The PDK used here is ASAP7 with modified .lib files: the timing, capacitance and power values were changed, while the .lef, .gds and wire RC files are unchanged. All results below are for the modified .lib, and differ from what the original PDK gives.

===== config.mk =====
export PLATFORM = asap7
export DESIGN_NAME = knn_vote
export DESIGN_NICKNAME = d
export VERILOG_FILES = /design/src/rtl/knn_pkg.sv /design/src/rtl/knn_class_counter.sv /design/src/rtl/knn_vote.sv
export SDC_FILE = /design/constraint.sdc
export NUM_CORES = 1
export LEC_CHECK = 0
export BC_NLDM_LIB_FILES = /design/modified/asap7sc7p5t_AO_RVT_FF_nldm_211120.lib /design/modified/asap7sc7p5t_INVBUF_RVT_FF_nldm_220122.lib /design/modified/asap7sc7p5t_OA_RVT_FF_nldm_211120.lib /design/modified/asap7sc7p5t_SIMPLE_RVT_FF_nldm_211120.lib /design/modified/asap7sc7p5t_SEQ_RVT_FF_nldm_220123.lib
export BUFFER_PORTS_ARGS = -buffer_cell BUFx2_ASAP7_75t_R
export CAP_MARGIN = 20
export CORE_ASPECT_RATIO = 0.5
export CORE_MARGIN = 0.5
export CORE_UTILIZATION = 47
export CORNER = BC
export CTS_BUF_LIST = BUFx4_ASAP7_75t_R BUFx8_ASAP7_75t_R
export DETAILED_ROUTE_END_ITERATION = 8
export PLACE_DENSITY = 0.94
export SLEW_MARGIN = 5
export SYNTH_ARGS = -nofsm -noshare
export SYNTH_HDL_FRONTEND = slang
export SYNTH_SLANG_ARGS = --single-unit

===== constraint.sdc =====
# times in ps, capacitances in fF
create_clock -name clk -period 218 [get_ports clk]
set_input_delay 21.8 -clock clk [delete_from_list [all_inputs] [get_ports clk]]
set_output_delay 21.8 -clock clk [all_outputs]
set_load 5 [all_outputs]

===== src/rtl/knn_pkg.sv =====
// ============================================================================
// Module      : knn_pkg
// Description : Shared label width, class count, vote FSM encoding and a
//               ceil-log2 helper used to size the vote counters.
// Revision    : 1.0 - initial release
// ============================================================================
`default_nettype none

package knn_pkg;

    localparam int unsigned KNN_TYPE_W    = 3;
    localparam int unsigned KNN_N_CLASSES = 2 ** KNN_TYPE_W;

    typedef enum logic [2:0] {
        ST_IDLE   = 3'd0,
        ST_LOAD   = 3'd1,
        ST_COUNT  = 3'd2,
        ST_SELECT = 3'd3,
        ST_OUT    = 3'd4
    } knn_state_t;

    function automatic int unsigned knn_clog2(input int unsigned value);
        int unsigned r;
        r = 0;
        for (int unsigned v = value - 1; v > 0; v = v >> 1) begin
            r = r + 1;
        end
        return r;
    endfunction

endpackage

`default_nettype wire


===== src/rtl/knn_class_counter.sv =====
// ============================================================================
// Module      : knn_class_counter
// Description : Per-class vote counters with the index of each class's first
//               (nearest) occurrence. Class 0 means "no class" and never counts.
// Revision    : 1.0 - initial release
// ============================================================================
`default_nettype none

module knn_class_counter
    import knn_pkg::*;
#(
    parameter int unsigned TYPE_W = KNN_TYPE_W,
    parameter int unsigned CNT_W  = 3
) (
    input  logic                                 clk,
    input  logic                                 rst,
    input  logic                                 clear,
    input  logic                                 inc,
    input  logic [TYPE_W-1:0]                    label,
    input  logic [CNT_W-1:0]                     index,
    output logic [(2**TYPE_W)-1:0][CNT_W-1:0]    cnt,
    output logic [(2**TYPE_W)-1:0][CNT_W-1:0]    first
);

    localparam int unsigned c_n_classes = 2 ** TYPE_W;

    generate
        for (genvar c = 0; c < c_n_classes; c++) begin : g_class
            if (c == 0) begin : g_none
                assign cnt[c]   = '0;
                assign first[c] = '0;
            end else begin : g_slot
                logic [CNT_W-1:0] r_cnt;
                logic [CNT_W-1:0] r_first;
                logic             w_hit;

                assign w_hit = inc && (label == TYPE_W'(c));

                always_ff @(posedge clk) begin
                    if (rst || clear) begin
                        r_cnt   <= '0;
                        r_first <= '0;
                    end else if (w_hit) begin
                        r_cnt <= r_cnt + CNT_W'(1);
                        if (r_cnt == '0) begin
                            r_first <= index;
                        end
                    end
                end

                assign cnt[c]   = r_cnt;
                assign first[c] = r_first;
            end
        end
    endgenerate

endmodule

`default_nettype wire


===== src/rtl/knn_vote.sv =====
// ============================================================================
// Module      : knn_vote
// Description : Majority vote over the K nearest sorted labels; nearer
//               neighbour wins ties. Define KNN_VOTE_COUNT_EN to add the
//               winner_votes output.
// Revision    : 1.0 - initial release
// ============================================================================
`default_nettype none

module knn_vote
    import knn_pkg::*;
#(
    parameter int unsigned N      = 100,
    parameter int unsigned K      = 5,
    parameter int unsigned TYPE_W = KNN_TYPE_W
) (
    input  logic                  clk,
    input  logic                  rst,
    input  logic                  valid_sort,
    input  logic [N*TYPE_W-1:0]   type_array_sorted,
    output logic [TYPE_W-1:0]     class_out,
    output logic                  valid_class,
    output logic                  busy
`ifdef KNN_VOTE_COUNT_EN
    ,
    output logic [knn_clog2(K+1)-1:0] winner_votes
`endif
);

    localparam int unsigned c_n_classes = 2 ** TYPE_W;
    localparam int unsigned c_cnt_w     = knn_clog2(K + 1);

    knn_state_t                               r_state;
    logic                                     r_valid_sort_q;
    logic [K-1:0][TYPE_W-1:0]                 r_labels;
    logic [c_cnt_w-1:0]                       r_index;
    logic [TYPE_W-1:0]                        r_scan;
    logic [TYPE_W-1:0]                        r_best;
    logic [TYPE_W-1:0]                        r_class;
    logic                                     r_valid;
    logic [c_n_classes-1:0][c_cnt_w-1:0]      w_cnt;
    logic [c_n_classes-1:0][c_cnt_w-1:0]      w_first;
    logic                                     w_start;
    logic                                     w_take;
    logic [TYPE_W-1:0]                        w_best_next;

    generate
        if (K < N) begin : g_unused_tail
            logic w_unused_tail;
            assign w_unused_tail = ^type_array_sorted[N*TYPE_W-1:K*TYPE_W];
        end
    endgenerate

    assign w_start = valid_sort & ~r_valid_sort_q;

    knn_class_counter #(
        .TYPE_W (TYPE_W),
        .CNT_W  (c_cnt_w)
    ) u_counter (
        .clk    (clk),
        .rst    (rst),
        .clear  (r_state == ST_LOAD),
        .inc    (r_state == ST_COUNT),
        .label  (r_labels[0]),
        .index  (r_index),
        .cnt    (w_cnt),
        .first  (w_first)
    );

    // Class 0 is never a candidate; equal nonzero counts go to the earlier hit.
    always_comb begin
        w_take = 1'b0;
        if (r_scan != '0) begin
            if (w_cnt[r_scan] > w_cnt[r_best]) begin
                w_take = 1'b1;
            end else if ((w_cnt[r_scan] == w_cnt[r_best]) && (w_cnt[r_scan] != '0)
                         && (w_first[r_scan] < w_first[r_best])) begin
                w_take = 1'b1;
            end
        end
        w_best_next = w_take ? r_scan : r_best;
    end

`ifdef KNN_VOTE_COUNT_EN
    logic [c_cnt_w-1:0] r_votes;
    assign winner_votes = r_votes;
`endif

    always_ff @(posedge clk) begin
        if (rst) begin
            r_state        <= ST_IDLE;
            r_valid_sort_q <= 1'b0;
            r_labels       <= '0;
            r_index        <= '0;
            r_scan         <= '0;
            r_best         <= '0;
            r_class        <= '0;
            r_valid        <= 1'b0;
`ifdef KNN_VOTE_COUNT_EN
            r_votes        <= '0;
`endif
        end else begin
            r_valid_sort_q <= valid_sort;
            r_valid        <= 1'b0;
            case (r_state)
                ST_IDLE: begin
                    if (w_start) begin
                        r_state <= ST_LOAD;
                    end
                end
                ST_LOAD: begin
                    r_labels <= type_array_sorted[K*TYPE_W-1:0];
                    r_index  <= '0;
                    r_scan   <= '0;
                    r_best   <= '0;
                    r_state  <= ST_COUNT;
                end
                ST_COUNT: begin
                    r_labels <= r_labels >> TYPE_W;
                    r_index  <= r_index + c_cnt_w'(1);
                    if (r_index == c_cnt_w'(K - 1)) begin
                        r_state <= ST_SELECT;
                    end
                end
                ST_SELECT: begin
                    r_best <= w_best_next;
                    r_scan <= r_scan + TYPE_W'(1);
                    if (r_scan == '1) begin
                        r_class <= w_best_next;
                        r_valid <= 1'b1;
`ifdef KNN_VOTE_COUNT_EN
                        r_votes <= w_cnt[w_best_next];
`endif
                        r_state <= ST_OUT;
                    end
                end
                ST_OUT: begin
                    r_state <= ST_IDLE;
                end
                default: begin
                    r_state <= ST_IDLE;
                end
            endcase
        end
    end

    assign class_out   = r_class;
    assign valid_class = r_valid;
    assign busy        = (r_state != ST_IDLE);

endmodule

`default_nettype wire


===== asap7_excerpts/config.mk =====
# Some lines of asap7/config.mk
# A value set with ?= is a default, which the design's own settings replace.
export DONT_USE_CELLS          = *x1p*_ASAP7* *xp*_ASAP7*
export DONT_USE_CELLS          += SDF* ICG*
export IO_PLACER_H             ?= M4
export IO_PLACER_V             ?= M5
export PLACE_DENSITY ?= 0.60
export MIN_ROUTING_LAYER       ?= M2
export MIN_CLK_ROUTING_LAYER   ?= M4
export MAX_ROUTING_LAYER       ?= M7

===== asap7_excerpts/tech.lef =====
# Some lines of asap7/lef/asap7_tech_1x_201209.lef
LAYER M2
  TYPE ROUTING ;
  DIRECTION HORIZONTAL ;
  WIDTH 0.018 ;
  PITCH 0.045 0.036 ;
END M2
LAYER M3
  TYPE ROUTING ;
  DIRECTION VERTICAL ;
  PITCH 0.036 ;
  WIDTH 0.018 ;
END M3
LAYER M4
  TYPE ROUTING ;
  DIRECTION HORIZONTAL ;
  PITCH 0.048 ;
  WIDTH 0.024 ;
END M4
LAYER M5
  TYPE ROUTING ;
  DIRECTION VERTICAL ;
  PITCH 0.048 ;
  WIDTH 0.024 ;
END M5
LAYER M6
  TYPE ROUTING ;
  DIRECTION HORIZONTAL ;
  PITCH 0.064 ;
  WIDTH 0.032 ;
END M6
LAYER M7
  TYPE ROUTING ;
  DIRECTION VERTICAL ;
  PITCH 0.064 ;
  WIDTH 0.032 ;
  TYPE ROUTING ;
  DIRECTION VERTICAL ;
END M7
# Some lines of asap7/lef/asap7sc7p5t_28_R_1x_220121a.lef
SITE asap7sc7p5t
  CLASS CORE ;
  SIZE 0.054 BY 0.270 ;
END asap7sc7p5t

===== asap7_excerpts/setRC.tcl =====
# Some lines of asap7/setRC.tcl
# kohm/um and fF/um, for estimates until the routed wires are extracted.
set_layer_rc -layer M2 -resistance 4.62311E-02 -capacitance 1.84542E-01
set_layer_rc -layer M3 -resistance 3.63251E-02 -capacitance 1.53955E-01
set_layer_rc -layer M4 -resistance 2.03083E-02 -capacitance 1.89434E-01
set_layer_rc -layer M5 -resistance 1.93005E-02 -capacitance 1.71593E-01
set_layer_rc -layer M6 -resistance 1.18619E-02 -capacitance 1.76146E-01
set_layer_rc -layer M7 -resistance 1.25311E-02 -capacitance 1.47030E-01
set_wire_rc -signal -resistance 3.23151E-02 -capacitance 1.73323E-01
set_wire_rc -clock -resistance 5.13971E-02 -capacitance 1.44549E-01

===== asap7_excerpts/modified/cells.lib =====
/* modified .lib: these are not the original PDK's values */
/* An excerpt, not the whole library; the values are the modified ones that the flow read. Cells:
   for some kinds of gate, the type with the most instances after synthesis of the first run. It
   also covers part of the worst setup path after synthesis of the first run. Some of that path's
   arcs have their delay table, with only the index points near the path's slews and loads. Further
   tables are examples, with their first few index points only. Units and nominal conditions, the
   same in each file, are given once. Everything else is left out. */
/* /design/modified/asap7sc7p5t_AO_RVT_FF_nldm_211120.lib (modified) */
library (asap7sc7p5t_AO_RVT_FF_nldm_211120) {
  delay_model : table_lookup;
  capacitive_load_unit (1,ff);
  leakage_power_unit : "1pW";
  time_unit : "1ps";
  voltage_unit : "1V";
  nom_voltage : 0.77;
  lu_table_template (delay_template_7x7_x1) {
    variable_1 : input_net_transition;
    variable_2 : total_output_net_capacitance;
  }
  cell (AOI211x1_ASAP7_75t_R) {
    area : 0.17496;
    leakage_power () {
      value : 17.7867;
    }
    pin (Y) {
      direction : output;
      function : "(!A1 * !B * !C) + (!A2 * !B * !C)";
      max_capacitance : 46.08;
      timing () {
        related_pin : "A1";
        timing_sense : negative_unate;
        timing_type : combinational;
        cell_rise (delay_template_7x7_x1) {
          index_1 ("5, 10, 20");
          index_2 ("0.72, 1.44");
          values ( \
            "4.81332, 6.19105", \
            "5.3387, 6.72275", \
            "6.114, 7.59925" \
          );
        }
      }
    }
    pin (A1) {
      direction : input;
      capacitance : 0.888297;
    }
    pin (A2) {
      direction : input;
      capacitance : 0.96709;
    }
    pin (B) {
      direction : input;
      capacitance : 0.945821;
    }
    pin (C) {
      direction : input;
      capacitance : 1.02789;
    }
  }
}
/* /design/modified/asap7sc7p5t_INVBUF_RVT_FF_nldm_220122.lib (modified) */
library (asap7sc7p5t_INVBUF_RVT_FF_nldm_211120) {
  lu_table_template (delay_template_7x7_x1) {
    variable_1 : input_net_transition;
    variable_2 : total_output_net_capacitance;
  }
  cell (BUFx2_ASAP7_75t_R) {
    area : 0.0729;
    leakage_power () {
      value : 34.7914;
    }
    pin (Y) {
      direction : output;
      function : "A";
      max_capacitance : 92.16;
    }
    pin (A) {
      direction : input;
      capacitance : 0.507797;
    }
  }
  cell (BUFx6f_ASAP7_75t_R) {
    area : 0.1458;
    pin (Y) {
      direction : output;
      function : "A";
      max_capacitance : 184.32;
      timing () {
        related_pin : "A";
        timing_sense : positive_unate;
        timing_type : combinational;
        cell_fall (delay_template_7x7_x1) {
          index_1 ("5, 10, 20");
          index_2 ("2.88, 5.76, 11.52");
          values ( \
            "7.34712, 8.37459, 10.1012", \
            "8.42001, 9.43998, 11.1794", \
            "10.3576, 11.3934, 13.1009" \
          );
        }
      }
    }
    pin (A) {
      direction : input;
      capacitance : 1.17318;
    }
  }
  cell (INVx1_ASAP7_75t_R) {
    area : 0.04374;
    leakage_power () {
      value : 19.5697;
    }
    pin (Y) {
      direction : output;
      function : "!A";
      max_capacitance : 46.08;
    }
    pin (A) {
      direction : input;
      capacitance : 0.834134;
    }
  }
  cell (INVx4_ASAP7_75t_R) {
    area : 0.08748;
    pin (Y) {
      direction : output;
      function : "!A";
      max_capacitance : 184.32;
      timing () {
        related_pin : "A";
        timing_sense : negative_unate;
        timing_type : combinational;
        cell_fall (delay_template_7x7_x1) {
          index_1 ("5, 10");
          index_2 ("2.88, 5.76");
          values ( \
            "3.28974, 4.54358", \
            "4.08473, 5.63805" \
          );
        }
      }
    }
    pin (A) {
      direction : input;
      capacitance : 3.16383;
    }
  }
}
/* /design/modified/asap7sc7p5t_OA_RVT_FF_nldm_211120.lib (modified) */
library (asap7sc7p5t_OA_RVT_FF_nldm_211120) {
  lu_table_template (delay_template_7x7_x1) {
    variable_1 : input_net_transition;
    variable_2 : total_output_net_capacitance;
  }
  power_lut_template (power_template_7x7_x1) {
    variable_1 : input_transition_time;
    variable_2 : total_output_net_capacitance;
  }
  cell (OA211x2_ASAP7_75t_R) {
    area : 0.11664;
    leakage_power () {
      value : 43.948;
    }
    pin (Y) {
      direction : output;
      function : "(A1 * B * C) + (A2 * B * C)";
      max_capacitance : 92.16;
      internal_power () {
        related_pin : "C";
        when : "(!A1 * A2 * B)";
        rise_power (power_template_7x7_x1) {
          index_1 ("5, 10, 20");
          index_2 ("1.44, 2.88");
          values ( \
            "0.249127, 0.25564", \
            "0.246817, 0.253109", \
            "0.243949, 0.249265" \
          );
        }
      }
    }
    pin (A1) {
      direction : input;
      capacitance : 0.481638;
    }
    pin (A2) {
      direction : input;
      capacitance : 0.507673;
    }
    pin (B) {
      direction : input;
      capacitance : 0.388945;
    }
    pin (C) {
      direction : input;
      capacitance : 0.398062;
    }
  }
  cell (OA21x2_ASAP7_75t_R) {
    area : 0.10206;
    pin (Y) {
      direction : output;
      function : "(A1 * B) + (A2 * B)";
      max_capacitance : 92.16;
      timing () {
        related_pin : "A2";
        timing_sense : positive_unate;
        timing_type : combinational;
        cell_fall (delay_template_7x7_x1) {
          index_1 ("5, 10");
          index_2 ("1.44, 2.88, 5.76");
          values ( \
            "13.1748, 15.1131, 18.3295", \
            "14.2646, 16.1631, 19.3766" \
          );
        }
      }
    }
    pin (A1) {
      direction : input;
      capacitance : 0.550338;
    }
    pin (A2) {
      direction : input;
      capacitance : 0.577156;
    }
    pin (B) {
      direction : input;
      capacitance : 0.566326;
    }
  }
}
/* /design/modified/asap7sc7p5t_SIMPLE_RVT_FF_nldm_211120.lib (modified) */
library (asap7sc7p5t_SIMPLE_RVT_FF_nldm_250407) {
  lu_table_template (delay_template_7x7) {
    variable_1 : input_net_transition;
    variable_2 : total_output_net_capacitance;
  }
  power_lut_template (power_template_7x7) {
    variable_1 : input_transition_time;
    variable_2 : total_output_net_capacitance;
  }
  cell (AND2x2_ASAP7_75t_R) {
    area : 0.08748;
    cell_leakage_power : 33.8141;
    leakage_power () {
      value : 33.8141;
    }
    pin (Y) {
      direction : output;
      function : "(A * B)";
      max_capacitance : 92.16;
      timing () {
        related_pin : "A";
        timing_sense : positive_unate;
        timing_type : combinational;
        cell_rise (delay_template_7x7) {
          index_1 ("5, 10, 20");
          index_2 ("1.44, 2.88");
          values ( \
            "12.4608, 14.5945", \
            "13.2926, 15.4242", \
            "14.7769, 16.9198" \
          );
        }
      }
    }
    pin (A) {
      direction : input;
      capacitance : 0.706909;
    }
    pin (B) {
      direction : input;
      capacitance : 0.721264;
    }
  }
  cell (MAJx2_ASAP7_75t_R) {
    area : 0.13122;
    cell_leakage_power : 96.6396;
    leakage_power () {
      value : 96.6396;
    }
    pin (Y) {
      direction : output;
      function : "(A * B) + (A * C) + (B * C)";
      max_capacitance : 92.16;
      timing () {
        related_pin : "A";
        timing_sense : positive_unate;
        timing_type : combinational;
        cell_rise (delay_template_7x7) {
          index_1 ("5, 10");
          index_2 ("1.44, 2.88");
          values ( \
            "15.9085, 18.3698", \
            "17.2911, 19.7486" \
          );
        }
      }
    }
    pin (A) {
      direction : input;
      capacitance : 0.66669;
    }
    pin (B) {
      direction : input;
      capacitance : 1.26321;
    }
    pin (C) {
      direction : input;
      capacitance : 1.08783;
    }
  }
  cell (NAND2x1_ASAP7_75t_R) {
    area : 0.08748;
    cell_leakage_power : 30.6696;
    leakage_power () {
      value : 30.6696;
    }
    pin (Y) {
      direction : output;
      function : "(!A) + (!B)";
      max_capacitance : 46.08;
      internal_power () {
        related_pin : "B";
        rise_power (power_template_7x7) {
          index_1 ("5, 10");
          index_2 ("0.72, 1.44, 2.88");
          values ( \
            "0.220143, 0.240688, 0.259485", \
            "0.200784, 0.218608, 0.23934" \
          );
        }
      }
    }
    pin (A) {
      direction : input;
      capacitance : 1.00345;
    }
    pin (B) {
      direction : input;
      capacitance : 1.00491;
    }
  }
  cell (NAND3x2_ASAP7_75t_R) {
    area : 0.2916;
    pin (Y) {
      direction : output;
      function : "(!A) + (!B) + (!C)";
      max_capacitance : 92.16;
      timing () {
        related_pin : "C";
        timing_sense : negative_unate;
        timing_type : combinational;
        cell_rise (delay_template_7x7) {
          index_1 ("5, 10, 20, 40");
          index_2 ("1.44, 2.88");
          values ( \
            "8.70327, 10.3654", \
            "9.98568, 11.664", \
            "12.6621, 14.3591", \
            "16.9792, 19.1305" \
          );
        }
      }
    }
    pin (A) {
      direction : input;
      capacitance : 2.68872;
    }
    pin (B) {
      direction : input;
      capacitance : 2.62347;
    }
    pin (C) {
      direction : input;
      capacitance : 2.43409;
    }
  }
  cell (NOR2x1_ASAP7_75t_R) {
    area : 0.08748;
    cell_leakage_power : 28.8999;
    leakage_power () {
      value : 28.8999;
    }
    pin (Y) {
      direction : output;
      function : "(!A * !B)";
      max_capacitance : 46.08;
      timing () {
        related_pin : "A";
        timing_sense : negative_unate;
        timing_type : combinational;
        cell_rise (delay_template_7x7) {
          index_1 ("5, 10, 20");
          index_2 ("0.72, 1.44, 2.88");
          values ( \
            "4.59917, 5.87965, 8.38411", \
            "5.42528, 6.74663, 9.26362", \
            "6.48957, 8.06499, 10.8618" \
          );
        }
      }
    }
    pin (A) {
      direction : input;
      capacitance : 1.30733;
    }
    pin (B) {
      direction : input;
      capacitance : 1.32503;
    }
  }
  cell (OR3x1_ASAP7_75t_R) {
    area : 0.08748;
    cell_leakage_power : 56.7892;
    leakage_power () {
      value : 56.7892;
    }
    pin (Y) {
      direction : output;
      function : "(A) + (B) + (C)";
      max_capacitance : 46.08;
    }
    pin (A) {
      direction : input;
      capacitance : 0.640621;
    }
    pin (B) {
      direction : input;
      capacitance : 0.600923;
    }
    pin (C) {
      direction : input;
      capacitance : 0.633343;
    }
  }
  cell (OR5x1_ASAP7_75t_R) {
    area : 0.11664;
    pin (Y) {
      direction : output;
      function : "(A) + (B) + (C) + (D) + (E)";
      max_capacitance : 46.08;
      timing () {
        related_pin : "E";
        timing_sense : positive_unate;
        timing_type : combinational;
        cell_fall (delay_template_7x7) {
          index_1 ("5, 10, 20");
          index_2 ("1.44, 2.88");
          values ( \
            "18.729, 21.5109", \
            "19.176, 21.9637", \
            "19.9627, 22.7466" \
          );
        }
      }
    }
    pin (A) {
      direction : input;
      capacitance : 0.555993;
    }
    pin (B) {
      direction : input;
      capacitance : 0.512028;
    }
    pin (C) {
      direction : input;
      capacitance : 0.510065;
    }
    pin (D) {
      direction : input;
      capacitance : 0.510462;
    }
    pin (E) {
      direction : input;
      capacitance : 0.550416;
    }
  }
  cell (XNOR2x2_ASAP7_75t_R) {
    area : 0.16038;
    cell_leakage_power : 75.6389;
    leakage_power () {
      value : 75.6389;
    }
    pin (Y) {
      direction : output;
      function : "(A * B) + (!A * !B)";
      max_capacitance : 92.16;
      timing () {
        related_pin : "A";
        timing_sense : non_unate;
        timing_type : combinational;
        cell_rise (delay_template_7x7) {
          index_1 ("5, 10, 20");
          index_2 ("1.44, 2.88");
          values ( \
            "18.0397, 20.0123", \
            "19.0449, 21.0222", \
            "20.8042, 22.779" \
          );
        }
      }
    }
    pin (A) {
      direction : input;
      capacitance : 1.19046;
    }
    pin (B) {
      direction : input;
      capacitance : 1.11577;
    }
  }
}
/* /design/modified/asap7sc7p5t_SEQ_RVT_FF_nldm_220123.lib (modified) */
library (asap7sc7p5t_SEQ_RVT_FF_nldm_220123) {
  lu_table_template (delay_template_7x7) {
    variable_1 : input_net_transition;
    variable_2 : total_output_net_capacitance;
  }
  power_lut_template (passive_power_template_7x1) {
    variable_1 : input_transition_time;
  }
  cell (DFFHQNx1_ASAP7_75t_R) {
    area : 0.2916;
    leakage_power () {
      value : 76.856;
    }
    pin (QN) {
      direction : output;
      function : "IQN";
      max_capacitance : 46.08;
      timing () {
        related_pin : "CLK";
        timing_sense : non_unate;
        timing_type : rising_edge;
        cell_rise (delay_template_7x7) {
          index_1 ("5, 10, 20");
          index_2 ("1.44, 2.88");
          values ( \
            "24.4769, 28.0717", \
            "25.4887, 29.0877", \
            "27.2085, 30.8027" \
          );
        }
      }
    }
    pin (CLK) {
      direction : input;
      capacitance : 0.610752;
      internal_power () {
        when : "(!D * !QN)";
        fall_power (passive_power_template_7x1) {
          index_1 ("5, 10");
          values ( \
            "0.744537, 0.738527" \
          );
        }
      }
    }
    pin (D) {
      direction : input;
      capacitance : 0.726979;
    }
    ff (IQN,IQNN) {
      clocked_on : "CLK";
      next_state : "!D";
    }
  }
}

Results with the modified .lib:
The excerpt's cells in the synthesized netlist of the first run

Cells by type:

| library cell     | number | area of all instances (µm²) |
|---|---|---|
| DFFHQNx1         | 74     | 21.578 |
| NAND2x1          | 68     | 5.949 |
| INVx1            | 61     | 2.668 |
| OA211x2          | 58     | 6.765 |
| BUFx2            | 35     | 2.552 |
| OR3x1            | 32     | 2.799 |
| AND2x2           | 27     | 2.362 |
| AOI211x1         | 16     | 2.799 |
| NOR2x1           | 12     | 1.050 |
| OA21x2           | 9      | 0.919 |
| XNOR2x2          | 5      | 0.802 |
| NAND3x2          | 3      | 0.875 |
| OR5x1            | 3      | 0.350 |
| BUFx6f           | 2      | 0.292 |
| MAJx2            | 2      | 0.262 |
| INVx4            | 1      | 0.087 |
| other types (26) | 123    | 15.236 |
| all cells        | 531    | 67.345 |

Cell delays on the worst setup path before layout of the first run

No wires, ideal clock.

Kind: flip-flop to flip-flop
Clock arrival at the launching flip-flop: 0.0 ps

Arcs:

| library cell | pins      | edges        | input transition (ps) | fanout | load (fF) | cell delay (ps) |
|---|---|---|---|---|---|---|
| DFFHQNx1     | CLK to QN | rise to rise | 0.0                   | 1      | 2.29      | 25.6 |
| BUFx12f      | A to Y    | rise to rise | 14.8                  | 10     | 10.74     | 10.1 |
| INVx4        | A to Y    | rise to fall | 6.4                   | 2      | 2.68      | 3.4 |
| BUFx12f      | A to Y    | fall to fall | 3.7                   | 10     | 6.04      | 7.5 |
| OA211x2      | C to Y    | fall to fall | 4.2                   | 2      | 1.64      | 21.3 |
| OA21x2       | A1 to Y   | fall to fall | 9.2                   | 2      | 1.51      | 14.0 |
| OA31x2       | A1 to Y   | fall to fall | 6.5                   | 1      | 0.58      | 12.5 |
| OA21x2       | A2 to Y   | fall to fall | 5.8                   | 1      | 0.39      | 11.9 |
| OA211x2      | C to Y    | fall to fall | 4.3                   | 1      | 1.17      | 20.6 |
| BUFx6f       | A to Y    | fall to fall | 8.2                   | 9      | 7.22      | 9.5 |
| OR5x1        | E to Y    | fall to fall | 6.0                   | 1      | 2.34      | 20.6 |
| NAND3x2      | C to Y    | fall to rise | 10.7                  | 1      | 0.73      | 9.4 |

Data arrival time: 166.4 ps
Data required time: 207.9 ps
Slack: 41.5 ps

Results with the modified .lib:
==> impl_metrics.py, run 1 <==
metrics = {
    "worst_setup_path": {
        "beginning_of_the_worst_register_to_register_path": "r_scan[1]$_SDFFE_PP0P_",
        "worstPathMaxFanout": 13,
        "worst_setup_path_startpoint": "r_scan[1]$_SDFFE_PP0P_",
        "worstSetupPathType": "reg2reg",
        "cp.arrival_ps": 220,
        "cp.required_ps": 243,
        "startpoint_type": "flip-flop",
        "critical_path.endpoint_type": "flip-flop",
    },
    "clocking": {
        "clock_tree_root_buffer_cell": "BUFx4_ASAP7_75t_R",
        "worstSkewPairLatency_ps": 30,
        "ctsResizeCount": 0,
        "cts_htree_levels": 3,
        "cts-buffers-inserted": 9,
        "tritoncts_num_sinks": 74,
        "cts.path.max_buffers": 2,
        "hold_buffers": 0,
        "tritoncts": "built",
        "cts.clk_slew.worst_paths_ps": 13,
        "cts_setup_buffers": 0,
    },
    "route": {
        "detail_route.wirelength.m2_um": 434,
        "routed-wl-m3_um": 598,
        "remaining_drc_errors": 0,
        "drt-vias-per-instance": 7.77,
        "initialDrtViolationCount": 172,
        "detail_route.wirelength_um": 1180,
        "wl_per_cell_um": 1.97,
        "drtPass1Iterations": 4,
        "drt.antenna.violating_nets": 0,
        "m4_wirelength_um": 129,
        "num_vias": 4652,
    },
    "timing": {
        "fmaxAchievable_mhz": 5130,
        "grt_setup_unrepaired": "false",
        "finalCriticalPeriod_ps": 195,
        "timing.final.setup_violations": 0,
        "clock_skew_ps": 2.56,
        "slew_viol_final": 0,
        "timing.max_slew.rel_slack_pct": 75.9,
        "worst_case_hold_slack_ps": 3.47,
        "final_hold_viol_count": 0,
        "fin_crit_sh_pct": 89.5,
        "timing_worst_slew_pin_value_ps": 77.0,
        "setup_tns_ps": 0,
    },
    "finish": {
        "design.final.nets": 835,
        "layout.core_utilization_pct": 49.5,
        "post_route_cell_area_um2": 69.8,
        "proportion_of_layout_cells_with_a_drive_suffix_above_1_pct": 34.6,
        "finish.cell_count_without_fillers": 599,
        "antenna_cells": 0,
        "syn_to_final_growth_pct": 3.66,
    },
    "pwr": {
        "total_switching_power_mw": 0.326,
        "p_leak_nw": 21.6,
        "proportion_of_total_power_due_to_net_switching_pct": 31.8,
        "p_int_mw": 0.700,
        "max-vdd-ir-drop_uv": 4390,
        "powerDensity_nw_per_um2": 14700,
        "power.share.clock_pct": 30.4,
        "combinationalPowerShare_pct": 12.8,
        "seq_power_share_pct": 56.9,
    },
    "die": {
        "floorplan.io_pins": 308,
        "fp.dieArea_um2": 170,
        "floorplan.die.height_um": 9.46,
        "core_um2": 141,
        "initial_utilization_pct": 47.8,
        "die_w_um": 17.9,
        "num_rows": 31,
    },
    "global_route": {
        "track_usage_pct": 8.89,
        "first_global_vias": 4206,
        "global_route_wire_length_before_repair_um": 1940,
        "largest_net_degree_at_the_start_of_global_routing": 36,
        "global_route.overflow_total": 0,
    },
    "job": {
        "max_cap_violations": 0,
    },
    "worst_hold_path": {
        "min-delay-path-class": "in2reg",
        "min_from": "valid_sort",
    },
    "placement": {
        "numPortBuffers": 22,
        "routabilityCongestion": 0.546,
        "dpl.cell_count": 583,
        "sum_of_net_half_perimeters_after_detailed_placement_um": 876,
        "detailed_place.area_um2": 68.1,
    },
    "synthesis": {
        "syn-cell-area_um2": 67.3,
        "synth_cells": 531,
        "yosysUniqueCellTypes": 42,
        "synth.yosys.seq_area_share_pct": 32.0,
        "postSynth.asyncResetShare_pct": 0,
        "ys_seq_elements": 74,
        "synth_ff_type": "DFFHQNx1_ASAP7_75t_R",
        "post_synth.cell_area_avg_um2": 0.127,
        "syn_nets": 834,
        "synth-warning-count": 1,
    },
    "run_status": {
        "status": "completed",
    },
}
[routing by layer]
layer  global-route usage, %  share of wire [%]  up-vias
M7                         0                  0        -
M6                         0                  0        0
M5                      1.85                1.6        0
M4                      2.77                 11       26
M3                      18.4                 51      286
M2                      20.0                 37     2497
M1                         -                  -     1843
[layout make-up]
type | count | area, um2
Fill cell | 595 | 71.2
Multi-Input combinational cell | 349 | 39.0
Sequential cell | 74 | 21.6
Inverter | 64 | 2.89
Timing Repair Buffer | 34 | 2.83
Tap cell | 62 | 1.81
Clock buffer | 10 | 1.02
Clock inverter | 6 | 0.700
[critical path, cell delays in order, from the launching register on]
cell	delay, ps
DFFHQNx1_ASAP7_75t_R	42
BUFx6f_ASAP7_75t_R	14
NAND2x1_ASAP7_75t_R	5
OA211x2_ASAP7_75t_R	22
OA21x2_ASAP7_75t_R	15
OA31x2_ASAP7_75t_R	13
OA21x2_ASAP7_75t_R	12
OA211x2_ASAP7_75t_R	29
OR5x1_ASAP7_75t_R	22
NAND3x2_ASAP7_75t_R	10
[synth_stat cells, types with 5 or more instances]
cell,instances,area share (%)
AOI211x1_ASAP7_75t_R,16,4.2
AOI21x1_ASAP7_75t_R,7,1.2
AO221x1_ASAP7_75t_R,5,1.1
AND4x1_ASAP7_75t_R,7,1.1
OA211x2_ASAP7_75t_R,58,10
AO21x1_ASAP7_75t_R,16,2.1
XOR2x2_ASAP7_75t_R,5,1.2
OAI21x1_ASAP7_75t_R,11,1.9
OR3x1_ASAP7_75t_R,32,4.2
BUFx2_ASAP7_75t_R,35,3.8
OR2x2_ASAP7_75t_R,10,1.3
AND3x1_ASAP7_75t_R,18,2.3
AO211x2_ASAP7_75t_R,7,2.4
INVx1_ASAP7_75t_R,61,4.0
AO22x1_ASAP7_75t_R,5,0.97
OR4x1_ASAP7_75t_R,7,1.1
AND2x2_ASAP7_75t_R,27,3.5
XNOR2x2_ASAP7_75t_R,5,1.2
OA21x2_ASAP7_75t_R,9,1.4
OA31x2_ASAP7_75t_R,5,1.6
NAND2x1_ASAP7_75t_R,68,8.8
NOR2x1_ASAP7_75t_R,12,1.6
DFFHQNx1_ASAP7_75t_R,74,32
[cell usage in the layout, fill, tap and decap left out, types with 5 or more instances in the layout]
cell type,Yosys,layout
OA21x2_ASAP7_75t_R,9,9
AOI21x1_ASAP7_75t_R,7,7
BUFx2_ASAP7_75t_R,35,22
AO211x2_ASAP7_75t_R,7,7
XOR2x2_ASAP7_75t_R,5,5
OAI21x1_ASAP7_75t_R,11,11
AO22x1_ASAP7_75t_R,5,5
AND4x1_ASAP7_75t_R,7,7
AOI211x1_ASAP7_75t_R,16,16
BUFx4_ASAP7_75t_R,0,10
XNOR2x2_ASAP7_75t_R,5,5
NAND2x1_ASAP7_75t_R,68,68
BUFx3_ASAP7_75t_R,2,9
AO221x1_ASAP7_75t_R,5,5
OA211x2_ASAP7_75t_R,58,58
AND3x1_ASAP7_75t_R,18,18
OR2x2_ASAP7_75t_R,10,10
AND2x2_ASAP7_75t_R,27,27
DFFHQNx1_ASAP7_75t_R,74,74
AO21x1_ASAP7_75t_R,16,16
OR3x1_ASAP7_75t_R,32,32
NOR2x1_ASAP7_75t_R,12,12
INVx1_ASAP7_75t_R,61,62
OA31x2_ASAP7_75t_R,5,5
OR4x1_ASAP7_75t_R,7,7
[power groups by stage]
stage | clock [mW] | combinational [mW] | sequential, mW
after global routing | 0.324 | 0.138 | 0.584
after floorplan | 0 | 0.124 | 0.593
after detailed placement | 0 | 0.130 | 0.600
after global placement | 0 | 0.128 | 0.599
final | 0.311 | 0.131 | 0.583
after CTS | 0.311 | 0.131 | 0.583
[through the flow]
stage	setup WS (ps)	total power, mW
after floorplan	41.5	0.716
after global placement	23.4	0.728
after detailed placement	22.6	0.730
after CTS	25.2	1.03
after global routing	20.9	1.05
final	23.0	1.03
[final timing paths]
check                                            endpoint  slack [ps]  depth (start not counted)
worst max-delay path               r_best[2]$_SDFFE_PP0P_          23                          9
worst min-delay path            r_valid_sort_q$_SDFF_PP0_           3                          2
worst max register to register     r_best[2]$_SDFFE_PP0P_          23                          9
worst min register to register   r_labels[8]$_SDFFE_PP0P_          24                          1
[kinds of logic (layout without fill, tap and decap cells)]
group | after synthesis | in the layout | synth area share (%)
and+or+nand+nor | 190 | 190 | 26.3
AOI/OAI and AO/OA | 147 | 147 | 28.8
buffers and inverters | 108 | 114 | 10.1
DFF | 74 | 74 | 32.0
xor gates and xnor gates | 10 | 10 | 2.38
adders and majority gates | 2 | 2 | 0.390
[sequential cells by signal, summed over array words and instances (netlist names)]
| name | flops |
|---|---|
| r_labels | 15 |
| r_valid_sort_q | 1 |
| u_counter.g_class.g_slot.r_first | 21 |
| r_best | 3 |
| valid_class | 1 |
| class_out | 3 |
| u_counter.g_class.g_slot.r_cnt | 21 |
| r_index | 3 |
| r_scan | 3 |
| r_state | 3 |
(Power assumes the default switching activity.)
==> run 2: changes to the inputs <==
--- a/config.mk
+++ b/config.mk
@@ -8,7 +8,7 @@
 export BC_NLDM_LIB_FILES = /design/modified/asap7sc7p5t_AO_RVT_FF_nldm_211120.lib /design/modified/asap7sc7p5t_INVBUF_RVT_FF_nldm_220122.lib /design/modified/asap7sc7p5t_OA_RVT_FF_nldm_211120.lib /design/modified/asap7sc7p5t_SIMPLE_RVT_FF_nldm_211120.lib /design/modified/asap7sc7p5t_SEQ_RVT_FF_nldm_220123.lib
 export BUFFER_PORTS_ARGS = -buffer_cell BUFx2_ASAP7_75t_R
 export CAP_MARGIN = 20
-export CORE_ASPECT_RATIO = 0.5
+export CORE_ASPECT_RATIO = 0.6
 export CORE_MARGIN = 0.5
 export CORE_UTILIZATION = 47
 export CORNER = BC
Results with the modified .lib:
==> impl_metrics.py, run 2 (synthesis gave the netlist of run 1 again) <==
metrics = {
    "run_status": {
        "status": "completed",
    },
    "placement": {
        "sum_of_net_half_perimeters_after_detailed_placement_um": 990,
        "pre_cts_slack_ps": 25.7,
        "numPortBuffers": 22,
        "routabilityCongestion": 0.619,
        "dpl.cell_count": 589,
    },
    "worst_setup_path": {
        "regToRegEndpoint": "r_best[1]$_SDFFE_PP0P_",
        "critical_path.max_stage_delay_ps": 40,
        "beginning_of_the_worst_register_to_register_path": "r_scan[1]$_SDFFE_PP0P_",
        "critical_path_buf_inv_count": 1,
        "worst-r2r-setup-slack_ps": 24,
        "critical_path.endpoint_type": "flip-flop",
        "worstSetupPathType": "reg2reg",
        "cp.required_ps": 241,
        "rr_worst_depth": 8,
        "cp.arrival_ps": 217,
        "crit_cells": 8,
        "startpoint_type": "flip-flop",
        "family_with_the_most_delay_on_the_worst_path": "compound AO/OA/AOI/OAI gates",
        "cpMaxStageDelayCell": "DFFHQNx1_ASAP7_75t_R",
        "path_cells": "INVx2 > OA211x2 > OA21x2 > OA31x2 > OA21x2 > OA211x2 > OR5x1 > NAND3x2",
        "worstPathMaxFanout": 9,
    },
    "route": {
        "wl_per_cell_um": 2.18,
        "drt-vias-per-instance": 8.10,
        "detail_route.wirelength_um": 1320,
        "detail_route.wirelength.m2_um": 498,
        "num_vias": 4899,
        "m4_wirelength_um": 203,
        "remaining_drc_errors": 0,
        "drt.antenna.violating_nets": 0,
        "initialDrtViolationCount": 138,
        "drtPass1Iterations": 4,
        "routed-wl-m3_um": 600,
    },
    "timing": {
        "timing.max_slew.rel_slack_pct": 75.9,
        "finalCriticalPeriod_ps": 194,
        "slew_viol_final": 0,
        "fin_crit_sh_pct": 88.8,
        "setup_tns_ps": 0,
        "timing.final.setup_violations": 0,
        "final_hold_viol_count": 0,
        "fmaxAchievable_mhz": 5160,
        "worst_case_hold_slack_ps": 2.11,
        "timing_worst_slew_pin_value_ps": 77.2,
        "setup_slack_ps": 24.4,
        "grt_setup_unrepaired": "false",
        "clock_skew_ps": 3.30,
    },
    "pwr": {
        "finalPower_mw": 1.00,
        "seq_power_share_pct": 58.1,
        "p_int_mw": 0.690,
        "combinationalPowerShare_pct": 13.4,
        "proportion_of_total_power_due_to_net_switching_pct": 31.2,
        "powerDensity_nw_per_um2": 14400,
        "total_switching_power_mw": 0.313,
        "max-vdd-ir-drop_uv": 4430,
        "p_leak_nw": 21.5,
        "power.share.clock_pct": 28.6,
    },
    "finish": {
        "mostFrequentLayoutCells": "DFFHQNx1_ASAP7_75t_R (74), NAND2x1_ASAP7_75t_R (68), INVx1_ASAP7_75t_R (65), OA211x2_ASAP7_75t_R (58), OR3x1_ASAP7_75t_R (32)",
        "finish.cell_count_without_fillers": 605,
        "proportion_of_layout_cells_with_a_drive_suffix_above_1_pct": 34.1,
        "most_common_cell_after_layout_fill_and_taps_aside": "DFFHQNx1_ASAP7_75t_R",
        "syn_to_final_growth_pct": 3.44,
        "layout_top_registers": "u_counter.g_class.g_slot.r_cnt x21, u_counter.g_class.g_slot.r_first x21, r_labels x15",
        "antenna_cells": 0,
        "number_of_inserted_filler_cells_in_the_final_layout": 626,
        "design.final.nets": 835,
    },
    "global_route": {
        "largest_net_degree_at_the_start_of_global_routing": 36,
        "global_route.overflow_total": 0,
        "first_global_vias": 4334,
        "track_usage_pct": 9.56,
        "global_route_wire_length_before_repair_um": 2080,
    },
    "die": {
        "floorplan.die.height_um": 10.3,
        "fp.dieArea_um2": 169,
        "initial_utilization_pct": 47.7,
        "die_w_um": 16.5,
        "core_um2": 141,
        "num_rows": 34,
        "floorplan.io_pins": 308,
    },
    "job": {
        "max_cap_violations": 0,
    },
    "clocking": {
        "worstSkewPairLatency_ps": 31,
        "cts.path.max_buffers": 2,
        "hold_buffers": 0,
        "cts_setup_buffers": 0,
        "ctsResizeCount": 0,
        "clock_tree_root_buffer_cell": "BUFx4_ASAP7_75t_R",
        "cts_htree_levels": 3,
        "tritoncts_num_sinks": 74,
        "tritoncts": "built",
        "cts.clk_slew.worst_paths_ps": 15,
        "cts-buffers-inserted": 9,
    },
    "worst_hold_path": {
        "hold_critical_path_depth": 2,
        "worstHoldEndpoint": "r_valid_sort_q$_SDFF_PP0_",
        "min_from": "valid_sort",
        "min-delay-path-class": "in2reg",
    },
}
-- run 2: cell types whose count changed in the layout (fill, tap and decap cells not counted), sizes merged --
cell | before | now
BUF | 44 | 43
INV | 69 | 71
CKINVDC | 1 | 0
-- run 2: final cells by class --
type	instances	area, um2	area share, %
Clock buffer	9	0.919	1.32
Clock inverter	7	0.423	0.607
Inverter	64	2.89	4.14
Multi-Input combinational cell	349	39.0	56.0
Sequential cell	74	21.6	31.0
Tap cell	68	1.98	2.85
Timing Repair Buffer	34	2.89	4.14
-- run 2: per-layer routing --
metal	GRT usage (%)	share of wire (%)	vias to the layer above
M2	24.0	38	2624
M6	0	0.076	0
M1	-	-	1843
M4	4.31	15	32
M7	0	0	-
M3	17.2	46	398
M5	1.43	1.1	2
-- run 2: through the flow --
stage               util [%]  cell area, um2
floorplan                  -            67.3
global placement        48.2            68.0
detailed placement      48.4            68.3
CTS                     49.3            69.7
global route            49.3            69.7
finish                  49.3            69.7
-- run 2: power groups by stage --
stage | clock (mW) | combinational (mW) | sequential (mW)
after CTS | 0.288 | 0.134 | 0.583
after detailed placement | 0 | 0.133 | 0.599
after floorplan | 0 | 0.124 | 0.593
after global routing | 0.303 | 0.140 | 0.584
final | 0.287 | 0.134 | 0.583
after global placement | 0 | 0.128 | 0.599
-- run 2: how the worst max path moves through the flow --
stage | startpoint | end | slack (ps)
after CTS | r_scan[1]$_SDFFE_PP0P_ | r_best[1]$_SDFFE_PP0P_ | 28
after global routing | r_best[1]$_SDFFE_PP0P_ | r_best[1]$_SDFFE_PP0P_ | 21
after detailed placement | r_best[1]$_SDFFE_PP0P_ | r_best[1]$_SDFFE_PP0P_ | 26
after floorplan | r_scan[0]$_SDFFE_PP0P_ | r_best[0]$_SDFFE_PP0P_ | 41
final | r_scan[1]$_SDFFE_PP0P_ | r_best[1]$_SDFFE_PP0P_ | 24
after global placement | r_scan[0]$_SDFFE_PP0P_ | r_best[1]$_SDFFE_PP0P_ | 28
==> run 3: changes to the inputs <==
--- a/config.mk
+++ b/config.mk
@@ -10,7 +10,7 @@
 export CAP_MARGIN = 20
 export CORE_ASPECT_RATIO = 0.6
 export CORE_MARGIN = 0.5
-export CORE_UTILIZATION = 47
+export CORE_UTILIZATION = 48
 export CORNER = BC
 export CTS_BUF_LIST = BUFx4_ASAP7_75t_R BUFx8_ASAP7_75t_R
 export DETAILED_ROUTE_END_ITERATION = 8
@@ -18,4 +18,6 @@
 export SLEW_MARGIN = 5
 export SYNTH_ARGS = -nofsm -noshare
 export SYNTH_HDL_FRONTEND = slang
+export SYNTH_HIERARCHICAL = 1
+export SYNTH_MINIMUM_KEEP_SIZE = 0
 export SYNTH_SLANG_ARGS = --single-unit
Results with the modified .lib:
==> impl_metrics.py, run 3 <==
metrics = {
    "route": {
        "drtPass1Iterations": 5,
        "remaining_drc_errors": 0,
        "drt.antenna.violating_nets": 0,
        "num_vias": 5282,
        "detail_route.wirelength.m2_um": 553,
        "detail_route.wirelength_um": 1410,
        "routed-wl-m3_um": 629,
        "route.top_layer_used": "M5",
        "drt-vias-per-instance": 7.80,
        "wl_per_cell_um": 2.08,
        "m4_wirelength_um": 201,
        "initialDrtViolationCount": 190,
    },
    "clocking": {
        "cts_setup_buffers": 0,
        "tritoncts_num_sinks": 74,
        "cts_htree_levels": 3,
        "cts.path.max_buffers": 2,
        "clock_tree_root_buffer_cell": "BUFx4_ASAP7_75t_R",
        "ctsResizeCount": 0,
        "worstSkewPairLatency_ps": 31,
        "cts.clk_slew.worst_paths_ps": 15,
        "hold_buffers": 0,
        "tritoncts": "built",
        "cts-buffers-inserted": 9,
    },
    "synthesis": {
        "yosys.area.top_type_share_pct": 30.3,
        "synth-warning-count": 33,
        "post_synth.cell_area_avg_um2": 0.120,
        "netlist_top_cells_area": "DFFHQNx1_ASAP7_75t_R (30%), OA211x2_ASAP7_75t_R (13%), NAND2x1_ASAP7_75t_R (9.7%)",
        "synth.yosys.seq_area_share_pct": 30.3,
        "syn-cell-area_um2": 71.2,
        "postSynth.asyncResetShare_pct": 0,
        "compound_gate_fraction_of_synth_area_pct": 27.6,
        "synth.most_common_cell": "INVx1_ASAP7_75t_R",
        "ys_seq_elements": 74,
        "synthTopCellsByCount": "INVx1_ASAP7_75t_R (97), NAND2x1_ASAP7_75t_R (79), OA211x2_ASAP7_75t_R (77), DFFHQNx1_ASAP7_75t_R (74), BUFx2_ASAP7_75t_R (30)",
        "synth-adder-area-share_pct": 0.369,
        "synthXorXnorAreaFrac_pct": 3.38,
        "synth_cells": 594,
        "synthSimpleGateAreaFrac_pct": 26.6,
        "largest_family_of_logic_cells_by_synthesized_area": "compound AO/OA/AOI/OAI gates",
        "synth_top_area_cell": "DFFHQNx1_ASAP7_75t_R",
        "synth_ff_type": "DFFHQNx1_ASAP7_75t_R",
        "yosysUniqueCellTypes": 47,
    },
    "global_route": {
        "global_route.overflow_total": 0,
        "track_usage_pct": 9.90,
        "largest_net_degree_at_the_start_of_global_routing": 43,
        "global_route_wire_length_before_repair_um": 2230,
        "first_global_vias": 4742,
    },
    "timing": {
        "grt_setup_unrepaired": "false",
        "finalCriticalPeriod_ps": 197,
        "timing.max_slew.rel_slack_pct": 77.3,
        "slew_viol_final": 0,
        "timing_worst_slew_pin_value_ps": 72.7,
        "setup_tns_ps": 0,
        "final_hold_viol_count": 0,
        "timing.final.setup_violations": 0,
        "clock_skew_ps": 3.10,
        "fin_crit_sh_pct": 90.3,
        "fmaxAchievable_mhz": 5080,
    },
    "pwr": {
        "p_int_mw": 0.706,
        "proportion_of_total_power_due_to_net_switching_pct": 33.5,
        "power.share.clock_pct": 32.2,
        "total_switching_power_mw": 0.356,
        "powerDensity_nw_per_um2": 14300,
        "combinationalPowerShare_pct": 15.2,
        "max-vdd-ir-drop_uv": 5800,
        "seq_power_share_pct": 52.6,
        "p_leak_nw": 23.5,
    },
    "worst_setup_path": {
        "regToRegEndpoint": "r_best[2]$_SDFFE_PP0P_",
        "critical_path.endpoint_type": "flip-flop",
        "worstPathMaxFanout": 9,
        "beginning_of_the_worst_register_to_register_path": "r_scan[0]$_SDFFE_PP0P_",
        "path_cells": "INVx3 > OA211x2 > AO21x1 > OAI21x1 > XOR2x2 > AND4x1 > AO21x2 > AND5x1 > AO221x2",
        "worstSetupPathType": "reg2reg",
        "cp.arrival_ps": 224,
        "cpMaxStageDelayCell": "DFFHQNx1_ASAP7_75t_R",
        "cp.required_ps": 245,
        "startpoint_type": "flip-flop",
        "critical_path_buf_inv_count": 1,
        "family_with_the_most_delay_on_the_worst_path": "compound AO/OA/AOI/OAI gates",
        "worst-r2r-setup-slack_ps": 21,
        "critical_path.max_stage_delay_ps": 43,
        "rr_worst_depth": 9,
    },
    "finish": {
        "layout_top_registers": "u_counter/g_class.g_slot.r_cnt x21, u_counter/g_class.g_slot.r_first x21, r_labels x15",
        "most_common_cell_after_layout_fill_and_taps_aside": "INVx1_ASAP7_75t_R",
        "antenna_cells": 0,
        "syn_to_final_growth_pct": 4.59,
        "proportion_of_layout_cells_with_a_drive_suffix_above_1_pct": 34.8,
        "post_route_cell_area_um2": 74.4,
        "mostFrequentLayoutCells": "INVx1_ASAP7_75t_R (97), NAND2x1_ASAP7_75t_R (79), OA211x2_ASAP7_75t_R (77), DFFHQNx1_ASAP7_75t_R (74), AND2x2_ASAP7_75t_R (28)",
        "design.final.nets": 907,
    },
    "die": {
        "num_rows": 34,
        "floorplan.die.height_um": 10.4,
        "die_w_um": 16.7,
        "fp.dieArea_um2": 174,
        "floorplan.io_pins": 308,
        "initial_utilization_pct": 49.5,
        "core_um2": 144,
    },
    "worst_hold_path": {
        "min_from": "valid_sort",
        "min-delay-path-class": "in2reg",
        "hold_critical_path_depth": 2,
        "worstHoldEndpoint": "r_valid_sort_q$_SDFF_PP0_",
    },
    "placement": {
        "detailed_place.area_um2": 72.4,
        "sum_of_net_half_perimeters_after_detailed_placement_um": 1070,
        "numPortBuffers": 22,
        "routabilityCongestion": 0.589,
    },
    "job": {
        "max_cap_violations": 0,
    },
    "run_status": {
        "status": "completed",
    },
}
run 3: per-stage QoR:
stage	utilization [%]	hold WS (ps)	instances	total power [mW]	setup WS, ps
global placement	50.4	23.3	661	0.732	23.4
CTS	51.8	2.36	677	1.06	25.2
detailed placement	50.4	23.4	661	0.736	22.4
finish	51.8	2.81	677	1.06	21.2
floorplan	-	22.5	599	0.721	38.5
global route	51.8	1.14	677	1.09	19.3
run 3: metal layers:
layer / global-route usage (%) / vias to the layer above
M7: 0 / -
M6: 0 / 0
M5: 1.57 / 0
M4: 3.47 / 29
M3: 17.8 / 412
M2: 25.6 / 2823
M1: - / 2018
run 3: worst max-delay path by stage:
stage                            from                endpoint  cells after the start  slack, ps
2_1_floorplan  r_scan[0]$_SDFFE_PP0P_  r_best[2]$_SDFFE_PP0P_                     10         38
3_3_place_gp   r_scan[0]$_SDFFE_PP0P_  r_best[2]$_SDFFE_PP0P_                      9         23
3_5_place_dp   r_scan[0]$_SDFFE_PP0P_  r_best[2]$_SDFFE_PP0P_                      9         22
4_1_cts        r_scan[0]$_SDFFE_PP0P_  r_best[2]$_SDFFE_PP0P_                      9         25
5_1_grt        r_scan[0]$_SDFFE_PP0P_  r_best[2]$_SDFFE_PP0P_                      9         19
6_report       r_scan[0]$_SDFFE_PP0P_  r_best[2]$_SDFFE_PP0P_                      9         21
run 3: cell type report:
type | instances | area [um2]
Clock buffer | 9 | 0.919
Clock inverter | 7 | 1.14
Fill cell | 636 | 69.3
Inverter | 100 | 4.43
Multi-Input combinational cell | 377 | 41.2
Sequential cell | 74 | 21.6
Tap cell | 68 | 1.98
Tie cell | 6 | 0.262
Timing Repair Buffer | 36 | 2.89
run 3: logic make-up after synthesis:
logic type	after synthesis
other	1
XOR/XNOR	14
AO/OA/AOI/OAI	160
AND/OR/NAND/NOR	201
flip-flops	74
adder cells (fa/ha/maj)	2
buffers and inverters	142
run 3: power by group through the flow:
| stage | Combinational [mW] | Clock [mW] | Sequential (mW) |
|---|---|---|---|
| floorplan | 0.149 | 0 | 0.572 |
| global placement | 0.156 | 0 | 0.576 |
| detailed placement | 0.159 | 0 | 0.576 |
| CTS | 0.160 | 0.343 | 0.559 |
| global route | 0.168 | 0.358 | 0.559 |
| finish | 0.161 | 0.342 | 0.559 |
